File: config.mk
export PLATFORM = asap7
export DESIGN_NAME = csa_pipe
export DESIGN_NICKNAME = d
export VERILOG_FILES = /design/src/rtl/csa_pipe.sv
export SDC_FILE = /design/constraint.sdc
export NUM_CORES = 1
export LEC_CHECK = 0
export BUFFER_PORTS_ARGS = -buffer_cell BUFx2_ASAP7_75t_R
export CAP_MARGIN = 0
export CORE_MARGIN = 1
export CORE_UTILIZATION = 50
export CORNER = TC
export CTS_CLUSTER_DIAMETER = 15
export CTS_CLUSTER_SIZE = 28
export DETAILED_ROUTE_END_ITERATION = 7
export PLACE_DENSITY = 0.74
export SKIP_LAST_GASP = 1
export SLEW_MARGIN = 20
export SYNTH_ARGS = -nofsm -noshare
export SYNTH_HDL_FRONTEND = slang
export SYNTH_SLANG_ARGS = --single-unit
export TNS_END_PERCENT = 30
File: constraint.sdc
# times in ps, capacitances in fF
create_clock -name clk -period 280 [get_ports clk]
set_input_delay 28 -clock clk [delete_from_list [all_inputs] [get_ports clk]]
set_output_delay 28 -clock clk [all_outputs]
set_load 10 [all_outputs]
File: src/rtl/csa_pipe.sv
// csa_pipe: two-stage pipelined carry-select adder with valid/ready handshakes.
// Stage 1 registers the low-half sum/carry and both high-half candidates;
// stage 2 picks the high half with the registered low carry.

// Half-width adder producing an (N+1)-bit result including carry out.
module csa_nib_add #(
    parameter int N = 4
) (
    input  logic [N-1:0] a,
    input  logic [N-1:0] b,
    input  logic         ci,
    output logic [N:0]   s
);
    assign s = {1'b0, a} + {1'b0, b} + {{N{1'b0}}, ci};
endmodule

module csa_pipe #(
    parameter int W = 8
) (
    input  logic         clk,
    input  logic         rst_n,
    input  logic         in_valid,
    output logic         in_ready,
    input  logic [W-1:0] a,
    input  logic [W-1:0] b,
    input  logic         cin,
    output logic         out_valid,
    input  logic         out_ready,
    output logic [W-1:0] sum,
    output logic         cout,
    output logic         ovf
);
    localparam int H = W / 2;

    // Stage-1 state
    logic         s1_valid;
    logic [H-1:0] lo_sum;
    logic         c_lo;
    logic [H:0]   hi0;
    logic [H:0]   hi1;
    logic         sa;
    logic         sb;

    // Combinational adders feeding stage 1
    logic [H:0] lo_d;
    logic [H:0] hi0_d;
    logic [H:0] hi1_d;

    csa_nib_add #(.N(H)) u_lo  (.a(a[H-1:0]), .b(b[H-1:0]), .ci(cin),  .s(lo_d));
    csa_nib_add #(.N(H)) u_hi0 (.a(a[W-1:H]), .b(b[W-1:H]), .ci(1'b0), .s(hi0_d));
    csa_nib_add #(.N(H)) u_hi1 (.a(a[W-1:H]), .b(b[W-1:H]), .ci(1'b1), .s(hi1_d));

    // Handshake: stage 2 can take new data if empty or draining this cycle
    logic s2_free;
    logic s1_adv;
    logic in_xfer;

    assign s2_free  = !out_valid || out_ready;
    assign s1_adv   = s1_valid && s2_free;
    assign in_ready = !s1_valid || s2_free;
    assign in_xfer  = in_valid && in_ready;

    // Carry-select mux: choose the high-half candidate by the registered low carry
    logic [H:0] hi_sel;
    always_comb begin
        hi_sel = c_lo ? hi1 : hi0;
    end

    // Stage 1: capture both high-half candidates and the low half on input transfer
    always_ff @(posedge clk or negedge rst_n) begin
        if (!rst_n) begin
            s1_valid <= 1'b0;
            lo_sum   <= '0;
            c_lo     <= 1'b0;
            hi0      <= '0;
            hi1      <= '0;
            sa       <= 1'b0;
            sb       <= 1'b0;
        end else begin
            if (in_xfer) begin
                s1_valid <= 1'b1;
                lo_sum   <= lo_d[H-1:0];
                c_lo     <= lo_d[H];
                hi0      <= hi0_d;
                hi1      <= hi1_d;
                sa       <= a[W-1];
                sb       <= b[W-1];
            end else if (s1_adv) begin
                s1_valid <= 1'b0;
            end
        end
    end

    // Stage 2: resolve the high half and present the result; holds while stalled
    always_ff @(posedge clk or negedge rst_n) begin
        if (!rst_n) begin
            out_valid <= 1'b0;
            sum       <= '0;
            cout      <= 1'b0;
            ovf       <= 1'b0;
        end else begin
            if (s1_adv) begin
                out_valid <= 1'b1;
                sum       <= {hi_sel[H-1:0], lo_sum};
                cout      <= hi_sel[H];
                ovf       <= (sa == sb) && (hi_sel[H-1] != sa);
            end else if (out_ready) begin
                out_valid <= 1'b0;
            end
        end
    end
endmodule

; Word-level counts from Yosys, hierarchy flattened
; Index checks and enable logic that the tools add are counted.
[totals]
out_inout_bits = 12
regBits = 29
input_bits = 21
word_cells = 31
[classes]
add_sub_neg = 4
eq_ne = 2
n_reduce_logical = 9
mux = 5
[op_table]
columns = operator, n
row1 = adder 4 x 4 -> 5 bit, 2
row2 = adder 5 x 1 -> 5 bit, 1
row3 = "adder 5 x 1 -> 5 bit, second input constant", 1
row4 = 2-to-1 mux 5 bit, 1
row5 = 2-to-1 mux 1 bit, 4
row6 = nonzero test 2 bit, 2
row7 = logical AND 1 bit, 3
row8 = logical NOT 1 bit, 2
row9 = logical OR 1 bit, 2
row10 = == test 1 bit, 1
row11 = inequality test 1 bit, 1

; Depth between registers and ports, before layout
; Gate-level depths: netlist of run 1.
[depth]
ltp_word = 5
ltp_mapped = 7
depth_no_buf = 7

; Cells and area by module
; Synthesis of run 1 repeated with hierarchy kept, for this count alone.
[unflattened]
cells_unflattened = 167
hier_area_um2 = 24.976
[modules_own_cells]
columns = mod, instances, area_each_um2, seq_area_each_um2, cells_each
row1 = csa_pipe, 1, 19.596, 10.993, 125
row2 = csa_nib_add, 3, 1.793, 0.000, 14

; Worst setup path before layout of run 1
; Ideal clock, no wire load.
[synth_path]
path_kind = in2reg
from = input b[0]
to = register lo_sum[3]
path_stages = 7
required_ps = 256.0
path_slack_ps = 44.1
arrival_time_ps = 211.9
path_buffers = 0
setup_time_ps = 24.0
path_cell_list = FAx1 > INVx1 > MAJx2 > MAJx2 > FAx1 > AND3x1 > AOI21x1
[synth_via]
elab_chain_cells = 2
[synth_lines]
columns = element, line
row1 = start: declaration, 25  ; input logic [W-1:0] b,
row2 = adder 4 x 4 -> 5 bit, 14  ; assign s = {1'b0, a} + {1'b0, b} + {{N{1'b0}}, ci};
row3 = adder 5 x 1 -> 5 bit, 14
row4 = end signal: assignment, 82  ; lo_sum <= lo_d[H-1:0];
row5 = end: declaration, 37  ; logic [H-1:0] lo_sum;
; Every way passes these cells.
; A chain may end at the register's enable or synchronous reset.

; Final worst setup path of run 1
[layout_path]
from = register out_valid
to = output in_ready
[layout_via]
elab_chain_cells = 3
[layout_lines]
columns = element, line
row1 = start: declaration, 27  ; output logic out_valid,
row2 = start signal: assignment, 97  ; out_valid <= 1'b0;
row3 = start signal: assignment, 103  ; out_valid <= 1'b1;
row4 = start signal: assignment, 108  ; out_valid <= 1'b0;
row5 = logical NOT 1 bit, 58  ; assign s2_free = !out_valid || out_ready;
row6 = logical OR 1 bit, 58
row7 = logical OR 1 bit, 60  ; assign in_ready = !s1_valid || s2_free;
row8 = end: declaration, 23  ; output logic in_ready,
; Every way passes these cells.

==> results of run 1 <==
==> through the flow <==
step	worst slack (ps)	cells	utilization (%)
detailed placement	6.39	257	63.5
CTS	30.6	267	65.2
floorplan	44.1	178	-
global placement	19.9	257	63.5
finish	30.3	269	65.5
global route	24.5	269	65.5
==> cells in the mapped netlist (3+ instances only) <==
cell type,count,area (µm²)
NOR2x1,8,0.700
AND2x2,5,0.437
DFFASRHQNx1,29,11.0
XNOR2x2,4,0.642
FAx1,5,1.02
AO21x1,13,1.14
INVx1,25,1.09
OAI21x1,3,0.350
AOI21x1,3,0.350
OA21x2,10,1.02
NAND2x1,15,1.31
MAJx2,4,0.525
OA211x2,5,0.583
AND3x1,4,0.350
XOR2x2,4,0.642
==> flip-flops by register name, indices dropped and copies added (netlist names), 4 cells and up <==
name	cells
lo_sum	4
hi1	5
hi0	5
sum	8
==> kinds of logic after synthesis <==
kind of cell             after synthesis  synth area share (%)
AND/OR/NAND/NOR                       38                  15.5
AO/OA/AOI/OAI                         36                  16.7
buffers and inverters                 29                  7.26
flip-flops                            29                  48.0
adder cells (fa/ha/maj)                9                  6.75
XOR/XNOR                               8                  5.61
other                                  1                 0.191
==> metal layers <==
layer	up-vias	GRT usage, %
M1	573	-
M4	19	2.90
M2	772	12.9
M3	86	12.5
M7	-	0
M6	0	0
M5	0	2.58
==> final cells by class <==
class / count / area, µm² / share of cell area (%)
clock buffer: 8 / 0.583 / 2.05
inverter: 25 / 1.09 / 3.85
multi-input combinational: 91 / 10.2 / 35.9
sequential: 29 / 11.0 / 38.7
tap: 48 / 1.40 / 4.93
tie: 29 / 1.27 / 4.46
timing repair buffer: 39 / 2.89 / 10.2
==> worst max-delay path by stage <==
stage	start	to	slack [ps]
2_1_floorplan	b[0]	lo_sum[3]	44
3_3_place_gp	b[0]	lo_sum[3]	20
3_5_place_dp	b[0]	lo_sum[3]	6
4_1_cts	out_valid	in_ready	31
5_1_grt	out_valid	in_ready	24
6_report	out_valid	in_ready	30
==> where the power goes <==
| group | internal, mW | leakage (nW) | switching, mW | total (mW) |
|---|---|---|---|---|
| registers | 0.144 | 5.26 | 0.0162 | 0.160 |
| clock network | 0.0286 | 0.546 | 0.0388 | 0.0674 |
| logic | 0.0651 | 11.0 | 0.102 | 0.167 |
| total | 0.238 | 16.8 | 0.157 | 0.395 |
==> cells in the final DEF (no fill, tap or decap), types with 3 or more instances in the layout <==
cell and n:
OAI21x1 3, INVx1 25, NAND2x1 15, AND3x1 4, XNOR2x2 4, DFFASRHQNx1 29
AND2x2 5, XOR2x2 4, AOI21x1 3, OA21x2 10, FAx1 5, BUFx2 44
TIEHIx1 29, NOR2x1 8, OA211x2 5, BUFx3 3, MAJx2 4, AO21x1 13
==> worst register-to-register path, delay by kind of cell, from the launching register on <==
family	cells	stage delay, ps
and+or+nand+nor	2	101
DFF	1	67
buffers and inverters	1	36
AOI/OAI and AO/OA	1	25
==> timing repair <==
action                                  in CTS  in global routing
endpoints found under the setup margin       0                  0
hold buffers                                 2                  2
resized for setup                            0                  0
endpoints found under the hold margin       30                  2
==> impl_metrics.py, run 1 <==
metrics = {
    "place": {
        "routabilityCongestion": 0.497,
        "port_buffers": 32,
        "hpwl_um": 297,
        "placed_area_um2": 27.5,
    },
    "setup_path": {
        "worstPathRequired_ps": 252,
        "cpPeakStageDelay_ps": 67,
        "crit_chain": "OR3x1 > BUFx2",
        "crit_path_end_kind": "output port",
        "worst-path-buf-inv": 1,
        "worstPathMaxFanout": 8,
        "worstSetupPathType": "flop to output port",
        "cp_top_family": "flip-flops",
        "rrSetupSlack_ps": 34,
        "crit_path_start_kind": "flop",
        "r2r-start": "out_valid",
        "crit_cells": 2,
        "worstPathArrival_ps": 222,
        "rr_endpoint": "hi0[3]",
        "reg2reg_depth": 4,
        "crit_path_top_delay_cell": "DFFASRHQNx1",
    },
    "sta": {
        "clock_skew_ps": 3.89,
        "holdWs_ps": 3.59,
        "finalSetupTns_ps": 0,
        "slew_headroom_pct": 61.2,
        "fmax_ghz": 4.00,
        "rsz0062_at_grt": "no",
        "tightestPinTransition_ps": 124,
        "setup_viol": 0,
        "maxSlewViolCount": 0,
        "hold_viol": 0,
        "period_needed_ps": 250,
        "fin_crit_sh_pct": 89.2,
    },
    "detailed_routing": {
        "route.detailed.drc": 0,
        "wl_m2_um": 130,
        "wl_m4_um": 36,
        "dr_wl_m3_um": 177,
        "routed.top_layer": "M5",
        "drtAntennaViolNets": 0,
        "drt-pass1-iter-count": 2,
        "drt_iter0_drc": 27,
        "routed_wl_um": 358,
        "wl_per_cell_um": 1.33,
        "vias_per_cell": 5.39,
        "vias": 1450,
    },
    "cts": {
        "cts_buffer_depth": 2,
        "htree_levels": 2,
        "clkSinkCount": 29,
        "clk_latency_ps": 48,
        "cts_root_buf": "BUFx2",
        "cts_tree": "built",
        "cts_setup_buffers": 0,
        "cts.clk_slew.worst_paths_ps": 27,
        "cts_buffers": 5,
    },
    "hold_path": {
        "hold_end": "out_valid",
        "whs_path_depth": 3,
        "hold_class": "primary input to flop",
        "worstHoldStart": "out_ready",
    },
    "power": {
        "design_power_total_mw": 0.395,
        "cellPowerDensity_mw_per_mm2": 13900,
        "vdd_drop_max_mv": 2.32,
        "leakagePower_nw": 16.8,
    },
    "final_layout": {
        "drive_above_1_share_pct": 38.0,
        "fin_area_um2": 28.4,
        "nNetsFinal": 246,
        "area_growth_syn_to_layout_pct": 24.1,
        "n_antenna_cell": 0,
        "nFillCells": 237,
    },
    "synth": {
        "syn_area_per_cell_um2": 0.153,
        "synth_seq_area_share_pct": 48.0,
        "synth_flop_cell": "DFFASRHQNx1",
        "netlist_area_um2": 22.9,
        "synth_cell_types": 28,
        "async_flop_share_pct": 100,
        "yosysWarnings": 1,
        "syn_inst": 150,
        "synth-seq-cells": 29,
    },
    "grt": {
        "grt.total_usage_pct": 6.31,
        "grt_pass1_wl_um": 614,
        "overflow": 0,
        "grt_pass1_vias": 1400,
        "grt_max_degree": 30,
    },
    "die": {
        "core_region_area_um2": 43.4,
        "ios": 33,
        "die_w_um": 8.77,
        "die_h_um": 8.77,
        "rows": 24,
        "initial_utilization_pct": 52.8,
        "fp.dieArea_um2": 76.8,
    },
    "run_status": {
        "outcome": "complete, no violations",
    },
    "job": {
        "cap_violations": 0,
    },
}
(Power assumes the default switching activity.)
==> inputs of run 2 (changes only) <==
- RECOVER_POWER: default -> 50
==> impl_metrics.py, run 2 (synthesized netlist as in run 1, its figures left out) <==
metrics = {
    "run_status": {
        "outcome": "complete, no violations",
    },
    "power": {
        "leakagePower_nw": 16.8,
        "pwr-share-comb_pct": 42.4,
        "p_clk_share_pct": 17.1,
        "vdd_drop_max_mv": 2.32,
        "p_int_mw": 0.237,
        "design_power_total_mw": 0.395,
        "cellPowerDensity_mw_per_mm2": 13900,
        "pwr-share-seq_pct": 40.6,
        "power.switching_mw": 0.157,
        "netSwitchingFraction_pct": 39.8,
    },
    "sta": {
        "finalSetupTns_ps": 0,
        "maxSlewViolCount": 0,
        "period_needed_ps": 249,
        "slew_headroom_pct": 61.2,
        "hold_viol": 0,
        "rsz0062_at_grt": "no",
        "setup_viol": 0,
        "fmax_ghz": 4.02,
        "clock_skew_ps": 3.88,
        "tightestPinTransition_ps": 124,
        "fin_crit_sh_pct": 88.9,
    },
    "setup_path": {
        "worstPathMaxFanout": 8,
        "worstPathArrival_ps": 221,
        "worstSetupPathType": "flop to output port",
        "rrSetupSlack_ps": 35,
        "crit_path_start_kind": "flop",
        "crit_path_end_kind": "output port",
        "worstPathRequired_ps": 252,
    },
    "detailed_routing": {
        "drt-pass1-iter-count": 2,
        "routed_wl_um": 358,
        "vias_per_cell": 5.39,
        "vias": 1449,
        "route.detailed.drc": 0,
        "drtAntennaViolNets": 0,
        "drt_iter0_drc": 27,
        "wl_per_cell_um": 1.33,
    },
    "cts": {
        "cts_buffers": 5,
        "clk_latency_ps": 48,
        "cts_tree": "built",
        "cts.clk_slew.worst_paths_ps": 27,
        "htree_levels": 2,
        "cts_setup_buffers": 0,
        "clkSinkCount": 29,
        "cts_buffer_depth": 2,
        "cts_root_buf": "BUFx2",
    },
    "grt": {
        "grt_max_degree": 30,
        "grt_pass1_vias": 1400,
        "grt.total_usage_pct": 6.31,
        "grt_pass1_wl_um": 614,
        "overflow": 0,
    },
    "job": {
        "cap_violations": 0,
    },
    "hold_path": {
        "hold_class": "primary input to flop",
    },
    "final_layout": {
        "top_regs": "sum (8), hi0 (5), hi1 (5)",
        "n_antenna_cell": 0,
        "largest_register": "sum",
        "final_core_util_pct": 65.5,
        "layout.cells.most_common_list": "45 x BUFx2, 29 x DFFASRHQNx1, 29 x TIEHIx1",
        "nNetsFinal": 246,
        "final_common_cell": "BUFx2",
        "area_growth_syn_to_layout_pct": 24.1,
        "nFillCells": 237,
        "drive_above_1_share_pct": 38.0,
        "largest_reg_flops": 8,
    },
    "die": {
        "die_w_um": 8.77,
        "fp.dieArea_um2": 76.8,
        "ios": 33,
        "die_h_um": 8.77,
        "core_region_area_um2": 43.4,
        "rows": 24,
        "initial_utilization_pct": 52.8,
    },
    "place": {
        "routabilityCongestion": 0.497,
        "hpwl_um": 297,
        "port_buffers": 32,
    },
}
## run 2: cell count changes in the layout (fill, tap and decap cells not counted)
cell / before / now
BUFx2: 44 / 45
BUFx3: 3 / 2
## run 2: repair_timing
action / 4_1_cts / 5_1_grt
hold endpoints to repair: 30 / 2
hold buffers: 2 / 2
gates resized for setup: 0 / 0
## run 2: worst paths after layout
check,startpoint,to,depth (start not counted)
max reg2reg,out_valid,cout,5
max,out_valid,in_ready,2
min in group asynchronous,rst_n,sum[1],2
min,out_ready,out_valid,3
min reg2reg,hi1[0],hi1[0],1
max in group asynchronous,rst_n,hi0[1],2
## run 2: power groups by stage
| stage | Clock, mW | Combinational, mW | Sequential, mW |
|---|---|---|---|
| floorplan | 0 | 0.138 | 0.162 |
| global placement | 0 | 0.165 | 0.163 |
| detailed placement | 0 | 0.167 | 0.163 |
| CTS | 0.0683 | 0.168 | 0.160 |
| global route | 0.0724 | 0.174 | 0.161 |
| finish | 0.0674 | 0.167 | 0.160 |
## run 2: worst max-delay path, cell delays in order, from the launching register on
cell         delay [ps]
DFFASRHQNx1          66
OR3x1                55
BUFx2                49
## run 2: final cells by class
cell class / count / area, µm² / area share [%]
Clock buffer: 8 / 0.583 / 2.05
Multi-Input combinational cell: 91 / 10.2 / 35.9
Inverter: 25 / 1.09 / 3.85
Sequential cell: 29 / 11.0 / 38.7
Tie cell: 29 / 1.27 / 4.47
Tap cell: 48 / 1.40 / 4.93
Timing Repair Buffer: 39 / 2.87 / 10.1
## run 2: metrics by stage
step / area (µm²) / instances / setup slack (ps) / hold WS, ps
after CTS: 28.3 / 267 / 30.6 / 2.54
after global placement: 27.5 / 257 / 19.9 / 44.2
final: 28.4 / 269 / 31.1 / 3.61
after floorplan: 24.1 / 178 / 44.1 / 6.84
after detailed placement: 27.5 / 257 / 6.39 / 44.9
after global routing: 28.4 / 269 / 25.1 / 1.68
## run 2: metal layers
metal | up-vias | wire length (µm) | global-route usage, %
M5 | 0 | 14 | 2.58
M7 | - | 0 | 0
M4 | 19 | 36 | 2.90
M3 | 86 | 177 | 12.5
M1 | 573 | - | -
M2 | 771 | 130 | 12.9
M6 | 0 | 0 | 0
==> inputs of run 3 (changes only) <==
- CTS_BUF_LIST: default -> BUFx4_ASAP7_75t_R
- HOLD_SLACK_MARGIN: default -> 15.0
- REMOVE_ABC_BUFFERS: default -> 1
==> impl_metrics.py, run 3 (synthesized netlist as in run 1, its figures left out) <==
metrics = {
    "final_layout": {
        "largest_register": "sum",
        "final_common_cell": "BUFx2",
        "area_growth_syn_to_layout_pct": 25.9,
        "top_regs": "sum (8), hi0 (5), hi1 (5)",
        "seq_area_um2": 11.0,
        "n_antenna_cell": 0,
        "largest_reg_flops": 8,
        "nFillCells": 240,
        "layout.cells.most_common_list": "39 x BUFx2, 29 x DFFASRHQNx1, 29 x TIEHIx1",
        "nNetsFinal": 250,
        "drive_above_1_share_pct": 39.1,
        "final_cells": 273,
        "final_core_util_pct": 66.4,
        "multiInputGateArea_um2": 10.2,
    },
    "die": {
        "rows": 24,
        "initial_utilization_pct": 52.8,
        "core_region_area_um2": 43.4,
        "die_w_um": 8.77,
        "die_h_um": 8.77,
        "ios": 33,
        "fp.dieArea_um2": 76.8,
    },
    "detailed_routing": {
        "drt-pass1-iter-count": 2,
        "drt_iter0_drc": 61,
        "wl_per_cell_um": 1.34,
        "route.detailed.drc": 0,
        "drtAntennaViolNets": 0,
        "vias_per_cell": 5.35,
        "vias": 1461,
        "routed_wl_um": 367,
    },
    "cts": {
        "cts_setup_buffers": 0,
        "cts_resized": 0,
        "clkSinkCount": 29,
        "cts_buffers": 5,
        "cts_tree": "built",
        "cts_buffer_depth": 2,
        "cts_root_buf": "BUFx4",
        "htree_levels": 2,
        "clk_latency_ps": 53,
        "cts.clk_slew.worst_paths_ps": 20,
    },
    "sta": {
        "clock_skew_ps": 2.87,
        "hold_viol": 0,
        "setup_viol": 0,
        "rsz0062_at_grt": "no",
        "maxSlewViolCount": 0,
        "period_needed_ps": 268,
        "slew_headroom_pct": 61.5,
        "tightestPinTransition_ps": 123,
        "fmax_ghz": 3.73,
        "fin_crit_sh_pct": 95.8,
    },
    "grt": {
        "grt_max_degree": 30,
        "grt_pass1_wl_um": 655,
        "overflow": 0,
        "grt_pass1_vias": 1489,
        "grt.total_usage_pct": 6.63,
    },
    "setup_path": {
        "crit_path_start_kind": "flop",
        "worstPathMaxFanout": 7,
        "worstSetupPathType": "flop to output port",
        "crit_path_end_kind": "output port",
        "worstPathArrival_ps": 240,
        "worstPathRequired_ps": 252,
    },
    "place": {
        "hpwl_um": 295,
        "routabilityCongestion": 0.497,
        "port_buffers": 32,
        "dp_cells": 258,
    },
    "run_status": {
        "outcome": "complete, no violations",
    },
    "power": {
        "leakagePower_nw": 17.4,
        "vdd_drop_max_mv": 2.37,
        "cellPowerDensity_mw_per_mm2": 14100,
    },
    "hold_path": {
        "hold_class": "primary input to flop",
    },
    "job": {
        "cap_violations": 0,
    },
}
run 3: changes by cell type in the layout (fill, tap and decap cells not counted), sizes merged:
cell / delta
BUF: +1
INV: +3
run 3: power breakdown:
group / switching, mW / total (mW) / internal, mW
clock network: 0.0424 / 0.0773 / 0.0348
registers: 0.0167 / 0.161 / 0.144
logic: 0.102 / 0.168 / 0.0661
run 3: path summary, 6_finish.rpt:
path,to,slack (ps),start,cells past startpoint
max,in_ready,12,out_valid,3
min,sa,15,a[7],3
max reg2reg,hi0[2],42,out_valid,5
min reg2reg,hi0[4],58,hi0[4],1
max in group asynchronous,lo_sum[1],228,rst_n,3
min in group asynchronous,cout,23,rst_n,3
run 3: layout make-up:
class	count	area share (%)
clock inverters	3	0.607
inverters	25	3.79
well taps	48	4.86
flip-flops and latches	29	38.1
clock buffers	5	1.77
tie cells	29	4.40
repair buffers	43	11.1
multi-input cells	91	35.4
run 3: stage by stage:
step	hold slack, ps	setup WS, ps	power, mW	setup TNS, ps	area [µm²]
floorplan	6.84	-35.6	0.296	-116	23.5
global placement	44.8	26.5	0.328	0	27.6
detailed placement	45.5	18.6	0.331	0	27.6
CTS	15.1	11.4	0.408	0	28.8
global route	15.0	6.45	0.419	0	28.8
finish	15.3	11.8	0.406	0	28.8
run 3: worst max-delay path, cell delays in order (launching register included):
cell         delay, ps
DFFASRHQNx1         76
OR3x1               42
BUFx3               29
BUFx2               39
run 3: what timing repair did:
action,in CTS,in global routing
hold buffers,7,0
hold endpoints to repair,33,0
endpoints found under the setup margin,0,0
run 3: layer usage:
metal | share of wire [%] | up-vias | track usage, % | wire length (µm)
M7 | 0 | - | 0 | 0
M6 | 0 | 0 | 0 | 0
M5 | 4.9 | 0 | 3.42 | 18
M4 | 7.9 | 15 | 1.93 | 29
M3 | 48 | 78 | 12.4 | 177
M2 | 38 | 787 | 14.8 | 141
M1 | - | 581 | - | -
